==> config.mk <==
export PLATFORM = ihp-sg13g2
export DESIGN_NAME = redmule_tcdm_splitter
export DESIGN_NICKNAME = d
export VERILOG_FILES = /design/src/rtl/redmule_pkg.sv /design/src/rtl/redmule_tcdm_rsp_fifo.sv /design/src/rtl/redmule_tcdm_splitter.sv
export SDC_FILE = /design/constraint.sdc
export NUM_CORES = 1
export LEC_CHECK = 0
export BUFFER_PORTS_ARGS = -buffer_cell sg13g2_buf_2
export CAP_MARGIN = 15
export CELL_PAD_IN_SITES_DETAIL_PLACEMENT = 0
export CELL_PAD_IN_SITES_GLOBAL_PLACEMENT = 1
export CORE_AREA = 25 25 466 469
export DETAILED_ROUTE_END_ITERATION = 6
export DIE_AREA = 0 0 491 494
export PLACE_DENSITY = 0.62
export SETUP_SLACK_MARGIN = 0.5
export SYNTH_ARGS = -nofsm -noshare
export SYNTH_HDL_FRONTEND = slang
export SYNTH_SLANG_ARGS = --single-unit
==> constraint.sdc <==
create_clock -name clk_i -period 2.1 [get_ports clk_i]
set_clock_uncertainty 0.15 [all_clocks]
set_input_delay 0.315 -clock clk_i [delete_from_list [all_inputs] [get_ports clk_i]]
set_output_delay 0.315 -clock clk_i [all_outputs]
set_load 0.05 [all_outputs]
==> src/rtl/redmule_pkg.sv <==
// Shared constants and types for the RedMulE TCDM datapath.
package redmule_pkg;

   localparam int unsigned DATA_W        = 256;
   localparam int unsigned ADDR_W        = 32;
   localparam int unsigned TCDM_NARROW_W = 32;
   localparam int unsigned TCDM_BYTE_OFF = 2;

   // One narrow response as it is buffered per port: opcode flag above data.
   typedef struct packed {
      logic                     opc;
      logic [TCDM_NARROW_W-1:0] data;
   } tcdm_rsp_t;

   // Byte address of narrow word idx inside a wide beat; wraps modulo 2^ADDR_W.
   function automatic logic [ADDR_W-1:0] narrow_addr(input logic [ADDR_W-1:0] base,
                                                     input int unsigned       idx);
      return base + (ADDR_W'(idx) << TCDM_BYTE_OFF);
   endfunction

endpackage

==> src/rtl/redmule_tcdm_rsp_fifo.sv <==
// Per-port first-word-fall-through response buffer. A push into an empty
// FIFO that is popped in the same cycle bypasses storage entirely, so the
// head output shows the incoming word whenever the FIFO is empty.
module redmule_tcdm_rsp_fifo
   import redmule_pkg::*;
#(
   parameter int unsigned Depth = 2
) (
   input  logic      clk_i,
   input  logic      rst_ni,
   input  logic      i_push,
   input  tcdm_rsp_t i_data,
   input  logic      i_pop,
   output tcdm_rsp_t o_data,
   output logic      o_empty
);

   localparam int unsigned PW = (Depth > 1) ? $clog2(Depth) : 1;
   localparam int unsigned CW = $clog2(Depth + 1);

   tcdm_rsp_t       r_mem [Depth];
   logic [PW-1:0]   r_wr_ptr;
   logic [PW-1:0]   r_rd_ptr;
   logic [CW-1:0]   r_cnt;

   logic            w_full;
   logic            w_bypass;
   logic            w_store;
   logic            w_take;

   // Pointer advance with wrap at Depth (Depth need not be a power of two).
   function automatic logic [PW-1:0] inc_ptr(input logic [PW-1:0] ptr);
      if (ptr == PW'(Depth - 1)) begin
         return '0;
      end else begin
         return ptr + PW'(1);
      end
   endfunction

   // Decide whether the incoming word is stored, passed through, or a stored word leaves.
   always_comb begin
      o_empty  = (r_cnt == CW'(0));
      w_full   = (r_cnt == CW'(Depth));
      w_bypass = i_push & i_pop & o_empty;
      w_store  = i_push & ~w_bypass & (~w_full | i_pop);
      w_take   = i_pop & ~o_empty;
      if (o_empty) begin
         o_data = i_data;
      end else begin
         o_data = r_mem[r_rd_ptr];
      end
   end

   // Storage array, pointers and occupancy.
   always_ff @(posedge clk_i or negedge rst_ni) begin
      if (!rst_ni) begin
         for (int k = 0; k < Depth; k++) begin
            r_mem[k] <= '0;
         end
         r_wr_ptr <= '0;
         r_rd_ptr <= '0;
         r_cnt    <= '0;
      end else begin
         if (w_store) begin
            r_mem[r_wr_ptr] <= i_data;
            r_wr_ptr        <= inc_ptr(r_wr_ptr);
         end
         if (w_take) begin
            r_rd_ptr <= inc_ptr(r_rd_ptr);
         end
         case ({w_store, w_take})
            2'b10:   r_cnt <= r_cnt + CW'(1);
            2'b01:   r_cnt <= r_cnt - CW'(1);
            default: r_cnt <= r_cnt;
         endcase
      end
   end

   redmule_tcdm_rsp_fifo_chk u_chk (
      .clk_i  (clk_i),
      .rst_ni (rst_ni),
      .i_push (i_push),
      .i_pop  (i_pop),
      .i_full (w_full)
   );

endmodule

// Protocol checks for the response FIFO: a response must never arrive
// while the port buffer is full and nothing is leaving.
module redmule_tcdm_rsp_fifo_chk (
   input logic clk_i,
   input logic rst_ni,
   input logic i_push,
   input logic i_pop,
   input logic i_full
);

   a_no_overflow: assert property (@(posedge clk_i) disable iff (!rst_ni)
      !(i_push && i_full && !i_pop));

endmodule

==> src/rtl/redmule_tcdm_splitter.sv <==
// Splits one wide TCDM master stream into MP independent 32-bit ports.
// Narrow grants are collected in a mask until every port has accepted the
// beat; narrow responses are realigned in per-port FIFOs and released as one
// wide response once every port has one. A credit counter bounds the number
// of wide transactions in flight so the FIFOs can never overflow.
module redmule_tcdm_splitter
   import redmule_pkg::*;
#(
   parameter  int unsigned DW    = DATA_W,
   parameter  int unsigned Depth = 2,
   localparam int unsigned MP    = DW / TCDM_NARROW_W
) (
   input  logic                                clk_i,
   input  logic                                rst_ni,
   // wide side
   input  logic                                wide_req_i,
   output logic                                wide_gnt_o,
   input  logic [ADDR_W-1:0]                   wide_add_i,
   input  logic                                wide_wen_i,
   input  logic [DW/8-1:0]                     wide_be_i,
   input  logic [DW-1:0]                       wide_data_i,
   output logic [DW-1:0]                       wide_r_data_o,
   output logic                                wide_r_valid_o,
   output logic                                wide_r_opc_o,
   // narrow request side
   output logic [MP-1:0]                       tcdm_req_o,
   input  logic [MP-1:0]                       tcdm_gnt_i,
   output logic [MP-1:0][ADDR_W-1:0]           tcdm_add_o,
   output logic [MP-1:0]                       tcdm_wen_o,
   output logic [MP-1:0][3:0]                  tcdm_be_o,
   output logic [MP-1:0][TCDM_NARROW_W-1:0]    tcdm_data_o,
   // narrow response side
   input  logic [MP-1:0][TCDM_NARROW_W-1:0]    tcdm_r_data_i,
   input  logic [MP-1:0]                       tcdm_r_valid_i,
   input  logic [MP-1:0]                       tcdm_r_opc_i
);

   localparam int unsigned       CW         = $clog2(Depth + 1);
   localparam logic [ADDR_W-1:0] ALIGN_MASK = ~ADDR_W'((DW / 8) - 1);

   logic [MP-1:0]   r_granted;
   logic [CW-1:0]   r_cnt;

   logic [ADDR_W-1:0] w_base;
   logic              w_active;
   logic [MP-1:0]     w_hit;
   logic [MP-1:0]     w_empty;
   logic [MP-1:0]     w_avail;
   tcdm_rsp_t         w_push_data [MP];
   tcdm_rsp_t         w_head      [MP];

   // Narrow payload: aligned address plus word offset, be/data slices, replicated wen.
   always_comb begin
      w_base = wide_add_i & ALIGN_MASK;
      for (int i = 0; i < MP; i++) begin
         tcdm_add_o[i]  = narrow_addr(w_base, i);
         tcdm_be_o[i]   = wide_be_i[4*i +: 4];
         tcdm_data_o[i] = wide_data_i[TCDM_NARROW_W*i +: TCDM_NARROW_W];
         tcdm_wen_o[i]  = wide_wen_i;
      end
   end

   // Request/grant path: a transaction starts only with credit, but once any
   // port has been granted it keeps requesting until every port has accepted.
   always_comb begin
      w_active   = (r_cnt < CW'(Depth)) | (|r_granted);
      tcdm_req_o = {MP{w_active & wide_req_i & rst_ni}} & ~r_granted;
      w_hit      = r_granted | (tcdm_req_o & tcdm_gnt_i);
      wide_gnt_o = &w_hit;
   end

   // Response path: a port is ready when it has a buffered word or one arriving now.
   always_comb begin
      w_avail        = ~w_empty | tcdm_r_valid_i;
      wide_r_valid_o = rst_ni & (&w_avail);
      wide_r_opc_o   = 1'b0;
      for (int i = 0; i < MP; i++) begin
         w_push_data[i].data = tcdm_r_data_i[i];
         w_push_data[i].opc  = tcdm_r_opc_i[i];
         wide_r_data_o[TCDM_NARROW_W*i +: TCDM_NARROW_W] = w_head[i].data;
         wide_r_opc_o = wide_r_opc_o | w_head[i].opc;
      end
   end

   for (genvar g = 0; g < MP; g++) begin : gen_rsp_fifo
      redmule_tcdm_rsp_fifo #(
         .Depth (Depth)
      ) u_fifo (
         .clk_i   (clk_i),
         .rst_ni  (rst_ni),
         .i_push  (tcdm_r_valid_i[g]),
         .i_data  (w_push_data[g]),
         .i_pop   (wide_r_valid_o),
         .o_data  (w_head[g]),
         .o_empty (w_empty[g])
      );
   end

   // Grant mask: remember partial grants, clear once the whole beat is accepted.
   always_ff @(posedge clk_i or negedge rst_ni) begin
      if (!rst_ni) begin
         r_granted <= '0;
      end else if (wide_gnt_o) begin
         r_granted <= '0;
      end else begin
         r_granted <= w_hit;
      end
   end

   // Outstanding wide transactions; a response frees credit only from the next cycle.
   always_ff @(posedge clk_i or negedge rst_ni) begin
      if (!rst_ni) begin
         r_cnt <= '0;
      end else begin
         case ({wide_gnt_o, wide_r_valid_o})
            2'b10:   r_cnt <= r_cnt + CW'(1);
            2'b01:   r_cnt <= r_cnt - CW'(1);
            default: r_cnt <= r_cnt;
         endcase
      end
   end

endmodule

== Word level (Yosys, flattened, before mapping) ==
Cells that the tools add are included.
Cells by class
  add/subtract/negate cells: 41
  multipliers: 0
  div/mod/pow operators: 0
  $lt $le $gt $ge: 25
  equal/unequal tests: 26
  shift-type cells: 0
  mux-type cells: 82
  bitwise gates (word level): 105
  reduce and logical (&&, ||, !) cells: 28
Operator list (count)
  $mux W33: 40
  $bwmux W66: 8
  $demux W33 S1: 8
  $add A32 B5 Y32 const B: 4
  $add A32 B4 Y32 const B: 2
  $and A1 B1 Y1: 43
  $pmux W2 S2: 9
  $eq A2 B2 Y1 const B: 17
  $add A32 B3 Y32 const B: 1
  $ge A2 B2 Y1 const B: 16
  $not A1 Y2: 16
  $not A1 Y1: 24
  $add A2 B1 Y2 const B: 9
  $eq A2 B1 Y1 const B: 9
  $reduce_bool A2 Y1: 9
  $sub A2 B1 Y2 const B: 9
  $add A1 B1 Y1 const B: 16
  $and A8 B8 Y8: 2
  $logic_not A2 Y1: 8
  $lt A2 B1 Y1 const B: 8
  $mux W1: 16
  $not A8 Y8: 2
  $or A1 B1 Y1: 16
  $or A8 B8 Y8: 2
  5 further kinds: 13
Storage, ports and cells
  register bits after elaboration: 570
  latch bits: 0
  memory bits (writable): 0
  bits in read-only memories: 0
  input bits: 604
  output and inout bits: 819
  logic and storage cells: 365
  memories: 0

== Longest topological paths before layout ==
Gate-level depths: netlist of the first run.
  depth after elaboration: 12
  mapped depth: 13
  depth with buffers taken out: 7

== Cells and area by module ==
A second synthesis of the first run with hierarchy kept.
Second synthesis, totals
  cells, all modules: 3125
  area total of the unflattened synthesis: 56580.2 sq um
Modules (own cells, without submodules)
  redmule_tcdm_rsp_fifo: times used 8, cells an instance 312, area an instance 6433.9 sq um, sequential area each 3429.2 sq um
  redmule_tcdm_splitter: times used 1, cells an instance 629, area an instance 5109.3 sq um, sequential area each 489.9 sq um

== Least setup slack after synthesis of the first run ==
No wires, ideal clock.
  path kind: input to register
  from: input tcdm_r_valid_i[7]
  to: register gen_rsp_fifo[5].u_fifo.r_mem[31] (netlist bit)
  arrival time: 1576 ps
  slack: 253 ps
  cell stages on the path: 12
  path buffers: 5
  path through: buf_4 -> nor3_1 -> nor4_1 -> nand4_1 -> buf_4 -> buf_8 -> xor2_1 -> o21ai_1 -> or2_1 -> buf_8 -> buf_16 -> mux2_1
Between the ends
  word-level cells in the longest chain between the ends: 8
  elaborated cells between the ends (all ways): 9
  classes of those cells: bitwise (8); reduce/logical (1)
Ends and longest elaborated chain
  start: declaration: line redmule_tcdm_splitter.sv:34  | input logic [MP-1:0] tcdm_r_valid_i,
  $or A8 B8 Y8 *: line redmule_tcdm_splitter.sv:74  | w_avail = ~w_empty | tcdm_r_valid_i;
  $reduce_and A8 Y1 *: line redmule_tcdm_splitter.sv:75  | wide_r_valid_o = rst_ni & (&w_avail);
  $and A1 B1 Y1 *: line redmule_tcdm_splitter.sv:75
  $and A1 B1 Y1 (2 in a row): line redmule_tcdm_rsp_fifo.sv:44  | w_bypass = i_push & i_pop & o_empty;
  $not A1 Y1: line redmule_tcdm_rsp_fifo.sv:45  | w_store = i_push & ~w_bypass & (~w_full | i_pop);
  $and A1 B1 Y1: line redmule_tcdm_rsp_fifo.sv:45
  $and A1 B1 Y1 *: line redmule_tcdm_rsp_fifo.sv:45
  end signal: indexed assignment: line redmule_tcdm_rsp_fifo.sv:65  | r_mem[r_wr_ptr] <= i_data;
  end: declaration: line redmule_tcdm_rsp_fifo.sv:21  | tcdm_rsp_t r_mem [Depth];
Mark *: on every way between the ends. The rest lies on a longest branch, timed or not.
A chain may end at the register's enable or synchronous reset.

== Worst setup path after layout of the first run ==
  from: register gen_rsp_fifo[7].u_fifo.r_cnt[0]
  to: register gen_rsp_fifo[7].u_fifo.r_mem[34] (netlist bit)
Between the ends
  word-level cells in the longest chain between the ends: 10
  elaborated cells between the ends (all ways): 13
  classes of those cells: eq/ne (1); bitwise (10); reduce/logical (2)
Ends and longest elaborated chain
  start: declaration: line redmule_tcdm_rsp_fifo.sv:24  | logic [CW-1:0] r_cnt;
  start signal: assignment: line redmule_tcdm_rsp_fifo.sv:72  | 2'b10: r_cnt <= r_cnt + CW'(1);
  start signal: assignment: line redmule_tcdm_rsp_fifo.sv:73  | 2'b01: r_cnt <= r_cnt - CW'(1);
  start signal: assignment: line redmule_tcdm_rsp_fifo.sv:74  | default: r_cnt <= r_cnt;
  $logic_not A2 Y1: line redmule_tcdm_rsp_fifo.sv:42  | o_empty = (r_cnt == CW'(0));
  $not A8 Y8: line redmule_tcdm_splitter.sv:74
  $or A8 B8 Y8: line redmule_tcdm_splitter.sv:74
  $reduce_and A8 Y1: line redmule_tcdm_splitter.sv:75
  $and A1 B1 Y1: line redmule_tcdm_splitter.sv:75
  $and A1 B1 Y1 (2 in a row): line redmule_tcdm_rsp_fifo.sv:44
  $not A1 Y1: line redmule_tcdm_rsp_fifo.sv:45
  $and A1 B1 Y1: line redmule_tcdm_rsp_fifo.sv:45
  $and A1 B1 Y1 *: line redmule_tcdm_rsp_fifo.sv:45
  end signal: indexed assignment: line redmule_tcdm_rsp_fifo.sv:65
  end: declaration: line redmule_tcdm_rsp_fifo.sv:21
Marks and branches as above.

==> results of run 1 <==
worst max-delay path by stage:
stage / startpoint / endpoint / slack, ps / cells after the start
floorplan: tcdm_r_valid_i[3] / gen_rsp_fifo[5].u_fifo.r_mem[31] / 300 / 12
global placement: tcdm_r_valid_i[0] / gen_rsp_fifo[7].u_fifo.r_mem[50] / -100 / 13
detailed placement: tcdm_r_valid_i[0] / gen_rsp_fifo[7].u_fifo.r_mem[39] / -120 / 13
CTS: gen_rsp_fifo[1].u_fifo.r_cnt[1] / wide_r_opc_o / 60 / 8
global route: gen_rsp_fifo[7].u_fifo.r_cnt[0] / gen_rsp_fifo[7].u_fifo.r_mem[55] / -20 / 14
finish: gen_rsp_fifo[7].u_fifo.r_cnt[0] / gen_rsp_fifo[7].u_fifo.r_mem[34] / 130 / 14
state kept, by name (all words and copies together), names as in the netlist:
name and cells:
r_granted 8, gen_rsp_fifo.u_fifo.r_cnt 16, gen_rsp_fifo.u_fifo.r_rd_ptr 8, gen_rsp_fifo.u_fifo.r_mem 528
gen_rsp_fifo.u_fifo.r_wr_ptr 8, r_cnt 2
power by group:
part           total (mW)  internal (mW)  switching (mW)
sequential           24.2           22.3            1.83
clock                10.2           6.74            3.41
combinational        34.3           17.3            17.0
kinds of logic (layout without fill, tap and decap cells):
| kind of cell | count (synthesis) | count (layout) |
|---|---|---|
| buf+inv | 794 | 1528 |
| simple gates | 645 | 645 |
| compound gates | 570 | 570 |
| flops | 570 | 570 |
| mux | 535 | 535 |
| xor+xnor | 28 | 28 |
| other cells | 2 | 40 |
critical path: stages (launching register included):
cell and delay [ps]:
dfrbpq_2 200, buf_1 80, nor3_2 50, nor4_2 140, nand4_1 120, buf_2 120
buf_8 90, buf_8 70, xor2_1 90, o21ai_1 150, buf_2 140, nand2b_1 100
buf_8 120, buf_16 90, mux2_1 150
routing by layer:
layer,GRT usage (%),vias to the layer above,routed length [µm]
Metal5,1.21,-,6360
Metal4,0.186,114,1760
Metal3,17.2,304,90600
Metal2,15.0,10800,67600
Metal1,-,12000,-
Yosys cell counts, types with 2 or more instances:
library cell and count:
buf_1 686, dfrbpq_1 570, mux2_1 535, a21oi_1 288, o21ai_1 275, nand2_1 273, nor2b_1 259, buf_8 37
nor2_1 37, buf_16 24, buf_4 19, nand2b_1 16, buf_2 15, xor2_1 15, inv_1 13, nor3_1 13
or2_1 13, xnor2_1 13, and2_1 11, and4_1 7, nand3_1 6, nor4_1 6, a22oi_1 5, nand4_1 3
a221oi_1 2
layout make-up:
type                    instances  share of cell area (%)
flip-flops and latches        570                    36.7
multi-input cells            1778                    27.9
clock inverters                 2                  0.0167
repair buffers               1415                    29.0
tie cells                      40                   0.381
inverters                      13                   0.110
clock buffers                  98                    5.81
per-stage QoR:
stage,cell area (µm²),total power [mW]
after CTS,73200,66.7
after detailed placement,59200,50.7
after global placement,59200,50.6
after floorplan,57000,44.0
final,76200,68.6
after global routing,76200,71.7
repair_timing:
action / in CTS / in global routing
resized for setup: 640 / 249
hold endpoints to repair: 535 / 0
pin swaps: 52 / 44
hold buffers: 271 / 0
setup buffers: 75 / 64
endpoints found under the setup margin: 824 / 834
layout by cell type, fill, tap and decap left out, drive strengths merged, types with 12 or more instances in the layout:
cell,n
nor2,38
nor3,13
nand2b,16
a21oi,288
dlygate4sd3,271
tielo,28
nand2,273
mux2,535
xnor2,13
tiehi,12
xor2,15
or2,13
buf,1242
inv,15
o21ai,275
dfrbpq,570
nor2b,259
==> flow_summary.toml, run 1 <==
[outcome]
status = "finished with violations"
violations = "fanout limit"

[timing]
fin_crit_ps = 1970
worst_slew_pin_slew_ps = 342
grt_setup_unrepaired = "yes"
hold_viol = 0
setup_ws_ps = 131
fmax_ghz = 0.508
whs_ps = 125
setup_tns_ps = 0
maxSlewHeadroom_pct = 86.4
setup_viol = 0
period_share_pct = 93.7
report.final.slew_viol_count = 0
drv_fanout = 1

[drt]
via_per_inst = 5.94
drtPass1Iterations = 5
drt_iter0_markers = 865
routedWlPerCell_um = 42.5
drc = 0
postRouteAntennaNets = 0
num_vias = 23300
wl_um = 166000

[hold_path]
hold_end = "gen_rsp_fifo[6].u_fifo.r_cnt[0]"
whs_path_depth = 3
hp-class = "in2reg"
min-delay-start = "tcdm_r_valid_i[6]"

[critical_path]
reg2reg_depth = 14
reg2reg_to = "gen_rsp_fifo[7].u_fifo.r_mem[34]"
r2r_setup_slack_ps = 130
path_max_fanout = 8
cp-start-kind = "register"
worst_ep_required_time_ps = 2180
end_kind = "register"
worstPathArrival_ps = 2040
r2r_start = "gen_rsp_fifo[7].u_fifo.r_cnt[0]"
crit_type = "reg2reg"

[clock_tree]
cts_buffers = 89
clock_latency_ps = 350
path_clk_slew_ps = 20
cts_buffer_depth = 3
clockRootBuffer = "buf_16"
cts_max_level = 4
cts_tree = "built"
cts_sinks = 570

[place]
place_ws_ps = -115
port_buffers = 549
dp_hpwl_um = 133000
gp_congestion = 0.582
dpl.cell_count = 3406

[grt]
grt_use_total_pct = 8.50
overflow = 0
grt_start_max_net_pins = 17
grt_pass1_vias = 25700
grt_pass1_wl_um = 225000
antenna_found_initial = 5

[synth]
ys_ff_latch = 570
ys_types = 28
synth_area_leader_cell = "dfrbpq_1"
synth_top_area_share_pct = 49.9
ys_top_cells_by_area = "dfrbpq_1 (50%), mux2_1 (17%), buf_1 (8.9%)"
synth_xor_xnor_area_share_pct = 0.726
yosys_most_used_dff = "dfrbpq_1"
ys_seq_area_share_pct = 49.9
synthesis.area_um2 = 56000
synth-compound-area-share_pct = 9.27
synth_simple_gate_area_share_pct = 9.54
synthesis.instances = 3144
synth_warnings = 1
muxShareOfSynthArea_pct = 17.3
syn_avg_cell_area_um2 = 17.8
synth_comb_area_leader = "multiplexers"

[layout]
regArea_um2 = 28000
n_antenna_cell = 0
drive_above_1_share_pct = 29.7
nets = 4511
fillers = 11500
post-route-util_pct = 39.1
fin_cells = 3916
multi_input_area_um2 = 21300
areaGrowthSynthToFinish_pct = 36.0

[pwr]
leakage_nw = 8220
peakVddDrop_v = 0.0257
p_per_area_nw_per_um2 = 901

[floorplanning]
core_um2 = 195000
num_rows = 117
ioPinCount = 1423
start_util_pct = 28.8
dieArea_um2 = 243000
die_width_um = 491
die_h_um = 494
tap_cells = 0

[job]
drv_cap = 0
Power figures use the tool's default switching activity.
==> run 2: changes to the inputs <==
--- a/config.mk
+++ b/config.mk
@@ -10,6 +10,7 @@
 export CELL_PAD_IN_SITES_DETAIL_PLACEMENT = 0
 export CELL_PAD_IN_SITES_GLOBAL_PLACEMENT = 1
 export CORE_AREA = 25 25 466 469
+export CTS_CLUSTER_SIZE = 5
 export DETAILED_ROUTE_END_ITERATION = 6
 export DIE_AREA = 0 0 491 494
 export PLACE_DENSITY = 0.62
==> constraint.sdc (replaced) <==
create_clock -name clk_i -period 2 [get_ports clk_i]
set_clock_uncertainty 0.15 [all_clocks]
set_input_delay 0.3 -clock clk_i [delete_from_list [all_inputs] [get_ports clk_i]]
set_output_delay 0.3 -clock clk_i [all_outputs]
set_load 0.05 [all_outputs]
==> flow_summary.toml, run 2 (synthesis gave the netlist of run 1 again) <==
[timing]
setup_tns_ps = -431
grt_setup_unrepaired = "yes"
whs_ps = 121
fin_crit_ps = 2060
setup_ws_ps = -55.9
fmax_ghz = 0.486
drv_fanout = 1
setup_viol = 36
period_share_pct = 103
report.final.slew_viol_count = 0
worst_slew_pin_slew_ps = 356
maxSlewHeadroom_pct = 85.8
hold_viol = 0

[drt]
route.layer.metal2.wl_um = 74200
drt_iter0_markers = 970
postRouteAntennaNets = 0
drc = 0
num_vias = 23700
drtPass1Iterations = 5
via_per_inst = 5.83
routedWlPerCell_um = 39.9
route.metal3.wl_um = 83400
wl_um = 162000
routed-wl-metal4_um = 1710

[place]
port_buffers = 549
dpl.cell_count = 3430
dp_hpwl_um = 126000
gp_congestion = 0.581
place_ws_ps = -358

[pwr]
p_sw_share_pct = 30.8
power_frac_comb_pct = 47.4
seq_power_share_pct = 31.1
clkPwrFrac_pct = 21.5
peakVddDrop_v = 0.0272
internal-power_mw = 56.6
p_per_area_nw_per_um2 = 998
p_total_mw = 81.8
leakage_nw = 8010
p_switching_mw = 25.2

[floorplanning]
num_rows = 117
dieArea_um2 = 243000
tap_cells = 0
start_util_pct = 28.8
die_width_um = 491
ioPinCount = 1423
die_h_um = 494
core_um2 = 195000

[layout]
n_antenna_cell = 0
top_regs = "gen_rsp_fifo.u_fifo.r_mem: 528 flops, gen_rsp_fifo.u_fifo.r_cnt: 16 flops"
nets = 4665
final_cell_mix = "dfrbpq_1 (541), mux2_1 (535), buf_2 (344)"
drive_above_1_share_pct = 32.2
layout_commonest_cell = "dfrbpq_1"
areaGrowthSynthToFinish_pct = 46.4
top_register = "gen_rsp_fifo.u_fifo.r_mem"
largest_reg_flops = 528
fin_cells = 4073

[grt]
grt_use_total_pct = 8.40
grt_pass1_wl_um = 226000
antenna_found_initial = 0
grt_start_max_net_pins = 17
overflow = 0
grt_pass1_vias = 26700

[clock_tree]
cts_tree = "built"
cts_buffers = 163
cts_max_level = 5
cts_sinks = 570
cts_buffer_depth = 4
clockRootBuffer = "buf_16"
clock_latency_ps = 400
path_clk_slew_ps = 20

[critical_path]
end_kind = "register"
crit_type = "reg2reg"
worstPathArrival_ps = 2190
reg2reg_to = "r_cnt[1]"
r2r_setup_slack_ps = -60
path_max_fanout = 4
cp-start-kind = "register"
r2r_start = "r_granted[1]"
worst_ep_required_time_ps = 2130
reg2reg_depth = 19

[hold_path]
hp-class = "in2reg"
hold_end = "gen_rsp_fifo[7].u_fifo.r_cnt[1]"
whs_path_depth = 4
min-delay-start = "tcdm_r_valid_i[7]"

[outcome]
status = "finished with violations"
violations = "fanout limit, setup timing"

[job]
drv_cap = 0
run 2: per-layer routing:
layer   vias to the layer above  share of wire, %  global-route usage [%]
Metal5                        -               2.0                   0.612
Metal4                       68               1.1                   0.217
Metal3                      348                51                    15.9
Metal2                    11000                46                    16.8
Metal1                    12300                 -                       -
run 2: worst max-delay path by stage:
| stage | startpoint | endpoint | slack, ps | cells after the start |
|---|---|---|---|---|
| global placement | tcdm_r_valid_i[4] | gen_rsp_fifo[5].u_fifo.r_mem[50] | -350 | 11 |
| detailed placement | tcdm_r_valid_i[4] | gen_rsp_fifo[5].u_fifo.r_mem[39] | -360 | 11 |
| finish | r_granted[1] | r_cnt[1] | -60 | 19 |
| CTS | gen_rsp_fifo[3].u_fifo.r_rd_ptr | wide_r_opc_o | -70 | 6 |
| floorplan | tcdm_r_valid_i[3] | gen_rsp_fifo[5].u_fifo.r_mem[31] | 220 | 12 |
| global route | gen_rsp_fifo[2].u_fifo.r_cnt[0] | gen_rsp_fifo[2].u_fifo.r_mem[24] | -220 | 14 |
run 2: through the flow:
step           instance area, µm²  utilization (%)
2_1_floorplan               57200                -
3_3_place_gp                59200             30.4
3_5_place_dp                59200             30.4
4_1_cts                     81600             41.9
5_1_grt                     82000             42.1
6_report                    82000             42.1
run 2: critical path, stage by stage, from the launching register on:
cell	delay, ps
dfrbpq_2	190
nor4_2	140
nand4_1	170
buf_2	140
a21oi_2	100
nor4_2	70
buf_1	70
buf_1	60
buf_1	60
buf_1	70
buf_1	70
buf_1	60
buf_1	70
buf_1	70
buf_1	70
buf_1	60
buf_1	70
a21oi_2	70
a22oi_1	80
xnor2_1	110
run 2: final cells by class:
class	instances	area [µm²]
tie cells	40	290
clock buffers	177	8030
flip-flops and latches	570	28000
fillers	11200	113000
multi-input cells	1778	21500
repair buffers	1495	24100
inverters	13	90.7
run 2: power groups by stage:
stage	registers (mW)	clock network, mW	logic [mW]
floorplan	24.7	0	21.7
global placement	25.4	0	28.0
detailed placement	25.4	0	28.2
CTS	25.4	17.7	38.7
global route	25.9	18.3	41.1
finish	25.4	17.6	38.8
run 2: what timing repair did:
item                                    in CTS  in global routing
pin swaps                                  122                 25
endpoints found under the setup margin     858                873
hold buffers                               277                  0
setup buffers                              172                 17
gates resized for setup                   1096                 29
hold endpoints to repair                   542                  0
==> run 3: changes to the inputs <==
--- a/config.mk
+++ b/config.mk
@@ -9,12 +9,13 @@
 export CAP_MARGIN = 15
 export CELL_PAD_IN_SITES_DETAIL_PLACEMENT = 0
 export CELL_PAD_IN_SITES_GLOBAL_PLACEMENT = 1
-export CORE_AREA = 25 25 466 469
+export CORE_AREA = 25 25 455 458
 export CTS_CLUSTER_SIZE = 5
 export DETAILED_ROUTE_END_ITERATION = 6
-export DIE_AREA = 0 0 491 494
-export PLACE_DENSITY = 0.62
+export DIE_AREA = 0 0 480 483
+export PLACE_DENSITY = 0.65
 export SETUP_SLACK_MARGIN = 0.5
 export SYNTH_ARGS = -nofsm -noshare
 export SYNTH_HDL_FRONTEND = slang
+export SYNTH_HIERARCHICAL = 1
 export SYNTH_SLANG_ARGS = --single-unit
==> flow_summary.toml, run 3 <==
[outcome]
status = "finished with violations"
violations = "fanout limit, setup timing"

[grt]
grt_start_max_net_pins = 17
use_metal3_pct = 14.1
grt.busiest_layer = "Metal2"
grt_use_total_pct = 7.38
overflow = 0
antenna_found_initial = 0
use_metal4_pct = 0.0602
grt_pass1_vias = 25200
metal2_usage_pct = 15.4
grt_pass1_wl_um = 196000

[drt]
num_vias = 22800
drtPass1Iterations = 4
postRouteAntennaNets = 0
via_per_inst = 5.74
routedWlPerCell_um = 34.5
wl_um = 137000
drt_iter0_markers = 853
drc = 0

[synth]
syn_avg_cell_area_um2 = 18.1
yosys_most_used_dff = "dfrbpq_1"
ys_types = 25
yosysMostFrequentCell = "buf_1"
synthesis.area_um2 = 56600
ys_top_cells_by_area = "dfrbpq_1 (49%), mux2_1 (17%), buf_1 (8.1%)"
synth_commonest_cells = "buf_1 (632), dfrbpq_1 (570), mux2_1 (537), o21ai_1 (296), nor2b_1 (291)"
synthesis.instances = 3125
synth_area_leader_cell = "dfrbpq_1"
ys_ff_latch = 570
ys_seq_area_share_pct = 49.4
synth_top_area_share_pct = 49.4
synth_warnings = 11

[critical_path]
worst_ep_required_time_ps = 2120
worstPathArrival_ps = 2160
end_kind = "register"
cp-start-kind = "register"
crit_type = "reg2reg"
path_max_fanout = 6

[timing]
worst_slew_pin_slew_ps = 300
fmax_ghz = 0.490
period_share_pct = 102
setup_ws_ps = -40.5
report.final.slew_viol_count = 0
grt_setup_unrepaired = "yes"
maxSlewHeadroom_pct = 88.0
drv_fanout = 1
whs_ps = 70.8
setup_viol = 269
fin_crit_ps = 2040
hold_viol = 0
setup_tns_ps = -4290

[pwr]
p_sw_share_pct = 30.9
seq_power_share_pct = 33.8
clkPwrFrac_pct = 23.5
peakVddDrop_v = 0.0267
p_switching_mw = 23.1
leakage_nw = 7590
p_per_area_nw_per_um2 = 976
internal-power_mw = 51.7
power_frac_comb_pct = 42.7

[floorplanning]
tap_cells = 0
num_rows = 114
ioPinCount = 1423
core_um2 = 185000
die_h_um = 483
start_util_pct = 30.6
die_width_um = 480
dieArea_um2 = 232000

[layout]
n_antenna_cell = 0
areaGrowthSynthToFinish_pct = 35.5
top_register = "gen_rsp_fifo.u_fifo/r_mem"
final_cell_mix = "dfrbpq_1 (552), mux2_1 (537), buf_2 (497)"
top_regs = "gen_rsp_fifo.u_fifo/r_mem: 528 flops, gen_rsp_fifo.u_fifo/r_cnt: 16 flops"
largest_reg_flops = 528
post-route-util_pct = 41.5
layout_commonest_cell = "dfrbpq_1"
nets = 4552
drive_above_1_share_pct = 26.0
stdcell_area_um2 = 76700

[clock_tree]
cts_sinks = 570
cts_tree = "built"
cts_buffers = 163
clock_latency_ps = 400
cts_max_level = 5
cts_buffer_depth = 4
path_clk_slew_ps = 20
clockRootBuffer = "buf_16"

[place]
placed_area_um2 = 59100
port_buffers = 549
gp_congestion = 0.584
dp_hpwl_um = 106000
place_ws_ps = -344

[hold_path]
hp-class = "in2reg"

[job]
drv_cap = 0
run 3: changes by cell type after synthesis, moves of 8 or more:
| cell | before | now |
|---|---|---|
| a21o_1 | 0 | 8 |
| a21oi_1 | 288 | 272 |
| and2_1 | 11 | 27 |
| buf_1 | 686 | 632 |
| buf_16 | 24 | 48 |
| buf_2 | 15 | 41 |
| buf_4 | 19 | 2 |
| buf_8 | 37 | 24 |
| nor2b_1 | 259 | 291 |
| o21ai_1 | 275 | 296 |
| or2_1 | 13 | 0 |
| xnor2_1 | 13 | 26 |
| xor2_1 | 15 | 0 |
run 3: power by group through the flow:
stage	clock [mW]	combinational, mW	sequential (mW)
2_1_floorplan	0	21.5	24.7
3_3_place_gp	0	26.9	25.3
3_5_place_dp	0	27.1	25.3
4_1_cts	17.7	30.6	25.3
5_1_grt	18.3	34.1	25.8
6_report	17.6	32.0	25.3
run 3: per-layer routing:
| metal | part of all wire [%] | up-vias | routed length (µm) |
|---|---|---|---|
| Metal5 | 0.041 | - | 56 |
| Metal4 | 0.51 | 4 | 693 |
| Metal3 | 51 | 188 | 69700 |
| Metal2 | 49 | 10500 | 66600 |
| Metal1 | - | 12100 | - |
run 3: layout make-up:
cell class	instances	area, µm²
Fill cell	10800	108000
Sequential cell	570	28000
Multi-Input combinational cell	1794	21000
Timing Repair Buffer	1367	19300
Clock buffer	184	8080
Tie cell	40	290
Inverter	12	65.3
run 3: path summary, 6_finish.rpt:
check	start	endpoint	slack, ps	cells past startpoint
min in group asynchronous	rst_ni	gen_rsp_fifo[5].u_fifo/r_mem[36]	250	3
hold / removal	tcdm_r_valid_i[5]	gen_rsp_fifo[5].u_fifo/r_cnt[1]	70	4
setup / recovery	gen_rsp_fifo[1].u_fifo/r_cnt[0]	gen_rsp_fifo[4].u_fifo/r_mem[30]	-40	14
hold reg to reg	r_cnt[1]	r_cnt[1]	130	1
setup reg to reg	gen_rsp_fifo[1].u_fifo/r_cnt[0]	gen_rsp_fifo[4].u_fifo/r_mem[30]	-40	14
max in group asynchronous	rst_ni	gen_rsp_fifo[6].u_fifo/r_mem[56]	430	7
run 3: logic make-up (layout without fill, tap and decap cells):
logic type	count (synthesis)	after routing	synth area share [%]
flops	570	570	49.4
compound gates	586	586	9.53
xor+xnor	26	26	0.667
mux	537	537	17.2
buf+inv	759	1563	13.8
other cells	2	40	0.0257
simple gates	645	645	9.42
run 3: per-stage QoR:
| stage | instances | power [mW] |
|---|---|---|
| 2_1_floorplan | 3163 | 46.3 |
| 3_3_place_gp | 3405 | 52.3 |
| 3_5_place_dp | 3405 | 52.4 |
| 4_1_cts | 3930 | 73.7 |
| 5_1_grt | 3967 | 78.2 |
| 6_report | 3967 | 74.8 |
run 3: repair_timing:
action | in CTS | in global routing
setup buffers | 66 | 37
gates resized for setup | 366 | 141
endpoints found under the setup margin | 931 | 873
cloned | 0 | 0
pin swaps | 46 | 25
hold buffers | 275 | 0
endpoints found under the hold margin | 539 | 0
run 3: worst max-delay path, cell delays in order (launching register included):
cell,delay [ps]
dfrbpq_2,180
nor2_2,50
a22oi_1,170
nand4_1,170
buf_4,110
nor4_2,110
buf_8,130
buf_16,80
buf_8,70
xnor2_1,90
o21ai_1,120
buf_2,140
buf_16,110
buf_16,80
mux2_1,150
